[config.mk]
export PLATFORM = asap7
export DESIGN_NAME = addr8s_sched
export DESIGN_NICKNAME = d
export VERILOG_FILES = /design/src/rtl/addr8s_sched.sv
export SDC_FILE = /design/constraint.sdc
export NUM_CORES = 1
export LEC_CHECK = 0
export BUFFER_PORTS_ARGS = -buffer_cell BUFx2_ASAP7_75t_R
export CORE_ASPECT_RATIO = 1.75
export CORE_UTILIZATION = 45
export CORNER = TC
export CTS_CLUSTER_SIZE = 24
export DETAILED_ROUTE_END_ITERATION = 10
export MAX_ROUTING_LAYER = M5
export PLACE_DENSITY_LB_ADDON = 0.25
export SYNTH_ARGS = -nofsm -noshare
export SYNTH_HDL_FRONTEND = slang
export SYNTH_SLANG_ARGS = --single-unit
[constraint.sdc]
# times in ps, capacitances in fF
create_clock -name clk -period 390 [get_ports clk]
set_clock_uncertainty 20 [all_clocks]
set_input_delay 58.5 -clock clk [delete_from_list [all_inputs] [get_ports clk]]
set_output_delay 58.5 -clock clk [all_outputs]
set_load 5 [all_outputs]
[src/rtl/addr8s_sched.sv]
// Two-requester scheduler for one shared external 8-bit signed adder.
// Define ADDR8S_SCHED_REDUNDANT_EN for swapped-operand re-execution and compare.
module addr8s_sched #(
  parameter int CNT_W = 8
) (
  input  logic             clk,
  input  logic             rst,
  input  logic             req0_valid,
  output logic             req0_ready,
  input  logic [7:0]       req0_a,
  input  logic [7:0]       req0_b,
  input  logic             req1_valid,
  output logic             req1_ready,
  input  logic [7:0]       req1_a,
  input  logic [7:0]       req1_b,
  output logic             rsp0_valid,
  input  logic             rsp0_ready,
  output logic [8:0]       rsp0_sum,
  output logic             rsp0_err,
  output logic             rsp1_valid,
  input  logic             rsp1_ready,
  output logic [8:0]       rsp1_sum,
  output logic             rsp1_err,
  output logic [7:0]       add_a,
  output logic [7:0]       add_b,
  input  logic [8:0]       add_sum,
  output logic             busy,
  output logic [CNT_W-1:0] err_cnt
);

  typedef enum logic [1:0] {
    IDLE, EXEC1, EXEC2, RESP
  } state_t;

  state_t     state;
  logic [7:0] a_q, b_q;
  logic       gid, last;
  logic       gnt_v, gnt_id, accept, rsp_hs;

  // Ties go to the requester not granted last; last resets to 1.
  assign gnt_v  = req0_valid | req1_valid;
  assign gnt_id = (req0_valid & req1_valid) ? ~last : req1_valid;
  assign accept = (state == IDLE) & ~rst & gnt_v;

  assign req0_ready = accept & ~gnt_id;
  assign req1_ready = accept & gnt_id;
  assign rsp0_valid = (state == RESP) & ~gid;
  assign rsp1_valid = (state == RESP) & gid;
  assign rsp_hs     = gid ? rsp1_ready : rsp0_ready;
  assign busy       = (state != IDLE);

  always_comb begin
    add_a = 8'h00;
    add_b = 8'h00;
    unique case (state)
      EXEC1: begin
        add_a = a_q;
        add_b = b_q;
      end
      EXEC2: begin
        add_a = b_q;
        add_b = a_q;
      end
      default: ;
    endcase
  end

`ifdef ADDR8S_SCHED_REDUNDANT_EN
  logic [8:0] res;
  logic       mis;

  assign mis = (add_sum != res);
`endif

  always_ff @(posedge clk or posedge rst) begin
    if (rst) begin
      state    <= IDLE;
      a_q      <= 8'h00;
      b_q      <= 8'h00;
      gid      <= 1'b0;
      last     <= 1'b1;
      rsp0_sum <= 9'h000;
      rsp1_sum <= 9'h000;
`ifdef ADDR8S_SCHED_REDUNDANT_EN
      res      <= 9'h000;
`endif
    end else begin
      unique case (state)
        IDLE: begin
          if (gnt_v) begin
            a_q   <= gnt_id ? req1_a : req0_a;
            b_q   <= gnt_id ? req1_b : req0_b;
            gid   <= gnt_id;
            last  <= gnt_id;
            state <= EXEC1;
          end
        end
        EXEC1: begin
`ifdef ADDR8S_SCHED_REDUNDANT_EN
          res   <= add_sum;
          state <= EXEC2;
`else
          if (gid) rsp1_sum <= add_sum;
          else     rsp0_sum <= add_sum;
          state <= RESP;
`endif
        end
        EXEC2: begin
`ifdef ADDR8S_SCHED_REDUNDANT_EN
          if (gid) rsp1_sum <= res;
          else     rsp0_sum <= res;
`endif
          state <= RESP;
        end
        RESP: begin
          if (rsp_hs) state <= IDLE;
        end
        default: state <= IDLE;
      endcase
    end
  end

`ifdef ADDR8S_SCHED_REDUNDANT_EN
  always_ff @(posedge clk or posedge rst) begin
    if (rst) begin
      rsp0_err <= 1'b0;
      rsp1_err <= 1'b0;
      err_cnt  <= '0;
    end else if (state == EXEC2) begin
      if (gid) rsp1_err <= mis;
      else     rsp0_err <= mis;
      if (mis && err_cnt != '1) err_cnt <= err_cnt + 1'b1;
    end
  end
`else
  assign rsp0_err = 1'b0;
  assign rsp1_err = 1'b0;
  assign err_cnt  = '0;
`endif

endmodule

==> impl_metrics.tcl, run 1 <==
set metrics [dict create \
    crit_required_ps 312 \
    final_cell_mix "86 x BUFx2, 38 x DFFASRHQNx1, 38 x TIEHIx1" \
    tightest_slew_ps 161 \
    num_rows 40 \
    drv_cap 0 \
    fp.coreArea_um2 67.7 \
    end_kind "output pin" \
    synth_top_area_share_pct 45.5 \
    cp-start-kind "register" \
    cts_setup_buffers 0 \
    cp_max_fo 16 \
    fin_crit_ps 366 \
    setup_viol 0 \
    fin_total_pwr_mw 0.780 \
    dp_hpwl_um 518 \
    grt_pass1_vias 2268 \
    avgSynthCellArea_um2 0.149 \
    ys_ff_latch 38 \
    drive_above_1_share_pct 37.3 \
    status "finished clean" \
    cp.arrival_ps 288 \
    yosys_warnings 1 \
    worst_skew_pair.late_latency_ps 55 \
    htree_num_levels 2 \
    cts_resized 0 \
    finalCritPeriodShare_pct 93.9 \
    grt_max_degree 35 \
    p_per_area_nw_per_um2 18900 \
    rsz0062_at_grt "no" \
    final_max_slew_viol_count 0 \
    syn-instance-count 213 \
    slew-limit-headroom_pct 49.6 \
    peakVddDrop_uv 5000 \
    start_util_pct 46.8 \
    drtIter0Drc 38 \
    synth_top_cell_by_area "DFFASRHQNx1" \
    die-height_um 13.1 \
    numCtsBuffers 5 \
    clk_pin_slew_ps 22 \
    final_cell_count_no_fill 415 \
    place_inst 407 \
    cts_tree "built" \
    via_per_inst 5.58 \
    timing.setup.tns_ps 0 \
    finalNetCount 381 \
    cts-root-buf "BUFx4" \
    place_congestion 0.592 \
    grt_overflow 0 \
    hold_class "input pin to register" \
    grt_pass1_wl_um 1020 \
    ys_types 23 \
    cts.path.max_buffers 2 \
    fmax_mhz 2730 \
    grt_usage_pct 9.92 \
    portBuffers 85 \
    seq_area_frac_synth_pct 45.5 \
    hold_viol 0 \
    antenna_cells 0 \
    syn2layout_area_growth_pct 30.2 \
    drc_errors 0 \
    first_pass_iters 2 \
    ios 96 \
    die-width_um 8.34 \
    antenna_left 0 \
    wl_per_cell_um 1.55 \
    synth_area_um2 31.7 \
    wirelength_um 643 \
    numClockSinks 38 \
    critical_path_class "register to output pin" \
    hold_buffers 0 \
    p_leak_nw 26.5 \
    layout_commonest_cell "BUFx2" \
    vias 2317 \
    ys_top_cells_by_area "DFFASRHQNx1 46%, NAND2x1 9.9%, AOI22x1 7.4%" \
    dieArea_um2 109 \
]
-- where the power goes --
part	switching [mW]	total, mW	internal, mW
clock	0.0356	0.0805	0.0449
combinational	0.259	0.428	0.168
sequential	0.0659	0.272	0.206
-- registers in the layout, summed over array words and instances, names as in the netlist --
signal and count:
a_q 8, b_q 8, gid 1, last 1, rsp0_sum 9, rsp1_sum 9
state 2
-- cell type report --
class	instances	area, µm²
flip-flops and latches	38	14.4
inverters	28	1.24
well taps	80	2.33
multi-input cells	121	13.3
repair buffers	92	6.87
tie cells	48	2.10
fillers	411	26.4
clock buffers	8	0.962
-- Yosys cell counts, drive strengths merged --
library cell	instances
AND2	3
AND3	1
AO21	4
AOI21	17
AOI22	16
BUF	24
DFFASRHQN	38
INV	28
NAND2	37
NOR2	1
OA21	19
OAI22	16
OR3	7
TIEHI	1
TIELO	1
-- path summary, 6_finish.rpt --
check / start / to / slack (ps) / cells after the start
worst max-delay path: state[0] / add_a[6] / 24 / 5
worst min-delay path: req0_a[2] / a_q[2] / 5 / 3
worst max register to register: state[1] / rsp1_sum[7] / 99 / 4
worst min register to register: b_q[0] / b_q[0] / 46 / 1
max in group asynchronous: rst / last / 299 / 3
min in group asynchronous: rst / state[0] / 10 / 3
-- per-stage QoR --
stage / setup slack (ps) / util (%) / cell area [µm²] / hold slack [ps]
after floorplan: 92.2 / - / 33.7 / 43.7
after global placement: 91.7 / 59.5 / 40.2 / 46.1
after detailed placement: 84.9 / 59.5 / 40.2 / 46.5
after CTS: 20.8 / 60.9 / 41.2 / 3.37
after global routing: 9.26 / 60.9 / 41.2 / 2.32
final: 23.9 / 60.9 / 41.2 / 4.74
-- critical path: stages (launching register included) --
cell         delay [ps]
DFFASRHQNx1          87
INVx1                24
NAND2x1              15
BUFx3                48
OAI22x1              21
BUFx2                32
-- cell families after synthesis --
group / synth area share, %
AND/OR/NAND/NOR: 13.7
other: 0.276
flip-flops: 45.5
buffers and inverters: 12.3
AO/OA/AOI/OAI: 28.2
-- layer usage --
layer,vias to the layer above,wire length [µm],track usage [%]
M1,890,-,-
M2,1225,213,13.7
M3,152,316,16.1
M4,50,64,3.36
M5,0,49,4.03
M6,0,0,-
M7,-,0,-
(Power assumes the default switching activity.)
==> run 2: changes to the inputs <==
--- a/config.mk
+++ b/config.mk
@@ -6,7 +6,6 @@
 export NUM_CORES = 1
 export LEC_CHECK = 0
 export BUFFER_PORTS_ARGS = -buffer_cell BUFx2_ASAP7_75t_R
-export CORE_ASPECT_RATIO = 1.75
 export CORE_UTILIZATION = 45
 export CORNER = TC
 export CTS_CLUSTER_SIZE = 24
==> run 2 against run 1 <==
  * Utilization shrank 0.23 points
  * First-iteration DRC count shrank 47%
  * Sequential cell count unchanged
  * Global-route usage down 0.58 points
  * Total power shrank 2.5%
  * Register-to-register slack worse by 30 ps
  * Via count shrank 0.47%
  * Count of clock-buffer cells in the layout is 2 lower
  * Critical path type unchanged
  * Critical path depth unchanged
  * Combinational power is essentially flat
  * Clock power down 22%
==> impl_metrics.tcl, run 2 (same netlist as run 1, synthesis figures left out) <==
set metrics [dict create \
    cts-root-buf "BUFx2" \
    dieArea_um2 108 \
    portBuffers 85 \
    final_cell_mix "98 x BUFx2, 38 x DFFASRHQNx1, 38 x TIEHIx1" \
    grt_usage_pct 9.34 \
    numCtsBuffers 5 \
    grt_overflow 0 \
    grt_pass1_wl_um 1020 \
    tightest_slew_ps 160 \
    final_max_slew_viol_count 0 \
    hold_viol 0 \
    grt_max_degree 33 \
    drv_cap 0 \
    via_per_inst 5.72 \
    htree_num_levels 2 \
    finalNetCount 389 \
    fp.coreArea_um2 67.4 \
    crit_required_ps 312 \
    cp_max_fo 16 \
    fmax_mhz 2710 \
    rsz0062_at_grt "no" \
    fin_crit_ps 369 \
    layout_commonest_cell "BUFx2" \
    num_rows 30 \
    antenna_left 0 \
    antenna_cells 0 \
    drive_above_1_share_pct 38.8 \
    top_regs "rsp0_sum: 9 flops, rsp1_sum: 9 flops" \
    n_fill_cell 400 \
    ios 96 \
    multi_input_area_um2 13.3 \
    cts_resized 0 \
    die-width_um 10.4 \
    worst_skew_pair.late_latency_ps 52 \
    start_util_pct 47.0 \
    die-height_um 10.4 \
    dp_hpwl_um 491 \
    hold_class "input pin to register" \
    grt_pass1_vias 2319 \
    p_int_mw 0.398 \
    drc_errors 0 \
    setup_viol 0 \
    p_switching_mw 0.362 \
    sw_frac_of_total_pct 47.6 \
    combPwrFrac_pct 56.3 \
    seqPwrFrac_pct 35.5 \
    p_leak_nw 26.3 \
    place_congestion 0.577 \
    numClockSinks 38 \
    first_pass_iters 3 \
    area.sequential_um2 14.4 \
    cp.arrival_ps 291 \
    syn2layout_area_growth_pct 29.1 \
    peakVddDrop_uv 3850 \
    vias 2306 \
    fin_total_pwr_mw 0.761 \
    power_frac_clock_pct 8.2 \
    critical_path_class "register to output pin" \
    clk_pin_slew_ps 36 \
    cp-start-kind "register" \
    cts.path.max_buffers 2 \
    cts_tree "built" \
    slew-limit-headroom_pct 50.1 \
    finalCritPeriodShare_pct 94.7 \
    status "finished clean" \
    wirelength_um 629 \
    timing.setup.tns_ps 0 \
    hold_buffers 0 \
    drtIter0Drc 20 \
    p_per_area_nw_per_um2 18600 \
    wl_per_cell_um 1.56 \
    end_kind "output pin" \
    cts_setup_buffers 0 \
]
-- run 2: cell types whose count changed in the layout (fill, tap and decap cells not counted) --
cell    change
BUFx4       -5
BUFx6f      -1
BUFx3       +1
INVx3       +2
BUFx10      -1
BUFx2      +12
-- run 2: worst max-delay path, stage by stage, from the launching register on --
cell         delay [ps]
DFFASRHQNx1          91
INVx1                23
NAND2x1              15
BUFx3                46
OAI22x1              22
BUFx2                32
-- run 2: metal layers --
| layer | part of all wire (%) | vias up | wire, µm | GRT usage (%) |
|---|---|---|---|---|
| M4 | 6.5 | 65 | 41 | 1.93 |
| M1 | - | 906 | - | - |
| M7 | 0 | - | 0 | - |
| M6 | 0 | 0 | 0 | - |
| M3 | 49 | 143 | 306 | 13.9 |
| M5 | 8.4 | 0 | 53 | 3.98 |
| M2 | 36 | 1192 | 228 | 15.3 |
-- run 2: power groups by stage --
stage	combinational (mW)	sequential, mW	clock [mW]
2_1_floorplan	0.348	0.268	0
3_3_place_gp	0.428	0.273	0
6_report	0.429	0.270	0.0624
4_1_cts	0.431	0.270	0.0632
5_1_grt	0.446	0.274	0.0665
3_5_place_dp	0.430	0.274	0
-- run 2: layout make-up --
cell class | instances | area share [%]
Multi-Input combinational cell | 121 | 32.5
Timing Repair Buffer | 100 | 18.1
Clock inverter | 2 | 0.357
Clock buffer | 6 | 1.32
Sequential cell | 38 | 35.2
Inverter | 28 | 3.03
Tap cell | 60 | 4.28
Tie cell | 48 | 5.14
-- run 2: path summary, 6_finish.rpt --
path | endpoint | from | cells past startpoint | slack (ps)
worst max-delay path | add_b[0] | state[0] | 5 | 21
worst min-delay path | a_q[5] | req0_a[5] | 3 | 3
worst max register to register | b_q[2] | state[0] | 5 | 69
worst min register to register | b_q[5] | b_q[5] | 1 | 45
max in group asynchronous | last | rst | 3 | 296
min in group asynchronous | state[0] | rst | 3 | 9
-- run 2: stage by stage --
step	area, µm²	hold slack, ps	utilization, %	worst slack, ps	cells
final	40.9	3.22	60.7	20.7	403
after detailed placement	39.6	46.2	58.8	82.1	387
after floorplan	33.7	43.7	-	92.2	259
after global placement	39.6	45.8	58.8	87.0	387
after global routing	40.9	0.0688	60.7	12.0	403
after CTS	40.3	1.38	59.8	21.9	395
==> run 3: changes to the inputs <==
--- a/config.mk
+++ b/config.mk
@@ -6,10 +6,13 @@
 export NUM_CORES = 1
 export LEC_CHECK = 0
 export BUFFER_PORTS_ARGS = -buffer_cell BUFx2_ASAP7_75t_R
-export CORE_UTILIZATION = 45
+export CELL_PAD_IN_SITES_DETAIL_PLACEMENT = 0
+export CELL_PAD_IN_SITES_GLOBAL_PLACEMENT = 1
+export CORE_UTILIZATION = 39
 export CORNER = TC
 export CTS_CLUSTER_SIZE = 24
 export DETAILED_ROUTE_END_ITERATION = 10
+export GPL_TIMING_DRIVEN = 0
 export MAX_ROUTING_LAYER = M5
 export PLACE_DENSITY_LB_ADDON = 0.25
 export SYNTH_ARGS = -nofsm -noshare
==> constraint.sdc (replaced) <==
# times in ps, capacitances in fF
create_clock -name clk -period 345 [get_ports clk]
set_clock_uncertainty 20 [all_clocks]
set_input_delay 51.75 -clock clk [delete_from_list [all_inputs] [get_ports clk]]
set_output_delay 51.75 -clock clk [all_outputs]
set_load 5 [all_outputs]
==> run 3 against run 2 <==
  * Sequential cell count is the same
  * Combinational power grew 34%
  * Count of clock-buffer cells in the layout increased by 2
  * Critical endpoint is now add_b[1]
==> impl_metrics.tcl, run 3 (same netlist as run 1, synthesis figures left out) <==
set metrics [dict create \
    whs_ps 9.87 \
    cp_slowest_cell "DFFASRHQNx1" \
    crit_required_ps 273 \
    fin_crit_ps 334 \
    slew-limit-headroom_pct 72.7 \
    fin_ws_ps 10.9 \
    path_delay_family "buffers and inverters" \
    drtIter0Drc 19 \
    cpMostUsedCell "BUFx3" \
    numCtsBuffers 5 \
    final_cell_mix "141 x BUFx2, 38 x DFFASRHQNx1, 38 x TIEHIx1" \
    drv_cap 0 \
    worst_skew_pair.late_latency_ps 52 \
    p_per_area_nw_per_um2 20400 \
    timing.setup.tns_ps 0 \
    path_buf_inv 4 \
    peakVddDrop_uv 4560 \
    dp_hpwl_um 554 \
    status "finished clean" \
    end_kind "output pin" \
    path_cells "BUFx3, BUFx3, NAND2x2, BUFx3, OAI22x1, BUFx2" \
    cp-start-kind "register" \
    place_congestion 0.533 \
    numClockSinks 38 \
    cts-root-buf "BUFx2" \
    top_regs "rsp0_sum: 9 flops, rsp1_sum: 9 flops" \
    wirelength_um 718 \
    fp.coreArea_um2 79.9 \
    ios 96 \
    cts_tree "built" \
    htree_num_levels 2 \
    wl_per_cell_um 1.53 \
    tightest_slew_ps 87.3 \
    rsz0062_at_grt "no" \
    drive_above_1_share_pct 48.3 \
    finalNetCount 450 \
    cp.arrival_ps 262 \
    antenna_left 0 \
    grt_usage_pct 9.85 \
    first_pass_iters 3 \
    grt_overflow 0 \
    fmax_mhz 2990 \
    via_per_inst 5.46 \
    die-width_um 11.0 \
    start_util_pct 39.6 \
    critical_path_class "register to output pin" \
    grt_pass1_vias 2634 \
    final_max_slew_viol_count 0 \
    slowest_delay_ps 70 \
    finalCritPeriodShare_pct 96.8 \
    grt_max_degree 12 \
    num_rows 33 \
    hold_class "input pin to asynchronous set/reset pin" \
    dieArea_um2 121 \
    cp_max_fo 6 \
    layout_commonest_cell "BUFx2" \
    vias 2565 \
    p_leak_nw 35.5 \
    drc_errors 0 \
    grt_pass1_wl_um 1190 \
    die-height_um 11.0 \
    cts.path.max_buffers 2 \
    antenna_cells 0 \
    pre_cts_ws_ps 19.8 \
    setup_viol 0 \
    hold_viol 0 \
    clk_pin_slew_ps 34 \
    portBuffers 85 \
    syn2layout_area_growth_pct 48.3 \
]
[run 3: changes by cell type in the layout (fill, tap and decap cells not counted), moves of 2 or more]
cell,change
NAND2x1,-2
BUFx3,+4
BUFx2,+43
NAND2x2,+2
BUFx12f,+2
BUFx4f,+3
BUFx6f,+8
INVx3,-2
[run 3: where the power goes]
group,internal [mW],switching [mW]
registers,0.232,0.0674
clock network,0.0393,0.0419
logic,0.256,0.321
total,0.527,0.430
[run 3: final timing paths]
kind,slack [ps],end,startpoint,cells after the start
setup / recovery,11,add_b[1],state[1],6
hold / removal,10,a_q[5],rst,3
setup reg to reg,55,a_q[1],state[1],8
hold reg to reg,48,rsp0_sum[1],rsp0_sum[1],2
max in group asynchronous,203,rsp0_sum[8],rst,5
min in group clk,12,rsp0_sum[7],add_sum[7],3
[run 3: cell type report]
type                            count  area [µm²]
Fill cell                         488        32.9
Sequential cell                    38        14.4
Multi-Input combinational cell    121        13.4
Timing Repair Buffer              138        10.5
Buffer                             23        2.57
Tie cell                           48        2.10
Tap cell                           66        1.92
Inverter                           28        1.24
Clock buffer                        8       0.816
[run 3: per-stage QoR]
step	power, mW	instances	cell area [µm²]	util [%]
2_1_floorplan	0.696	259	33.7	-
3_3_place_gp	0.818	410	41.8	52.3
3_5_place_dp	0.823	413	42.2	52.9
4_1_cts	0.958	468	46.8	58.6
5_1_grt	0.995	470	46.9	58.8
6_report	0.958	470	46.9	58.8
[run 3: worst reg2reg max path: stages (launching register included)]
cell and delay (ps):
DFFASRHQNx1 70, BUFx3 29, NAND2x2 13, AO21x1 24
BUFx3 37, BUFx12f 29, AOI21x1 16, AOI22x1 15
BUFx2 22
[run 3: timing repair]
| item | 4_1_cts | 5_1_grt |
|---|---|---|
| setup buffers | 5 | 3 |
| pin swaps | 1 | 1 |
| gates resized for setup | 5 | 3 |
| hold endpoints to repair | 41 | 0 |
| hold buffers | 42 | 0 |
| endpoints found under the setup margin | 18 | 12 |
[run 3: per-layer routing]
metal	GRT usage (%)	vias up	wire length [µm]
M7	-	-	0
M6	-	0	0
M5	2.64	0	35
M4	3.47	48	84
M3	15.0	168	342
M2	15.9	1321	256
M1	-	1028	-
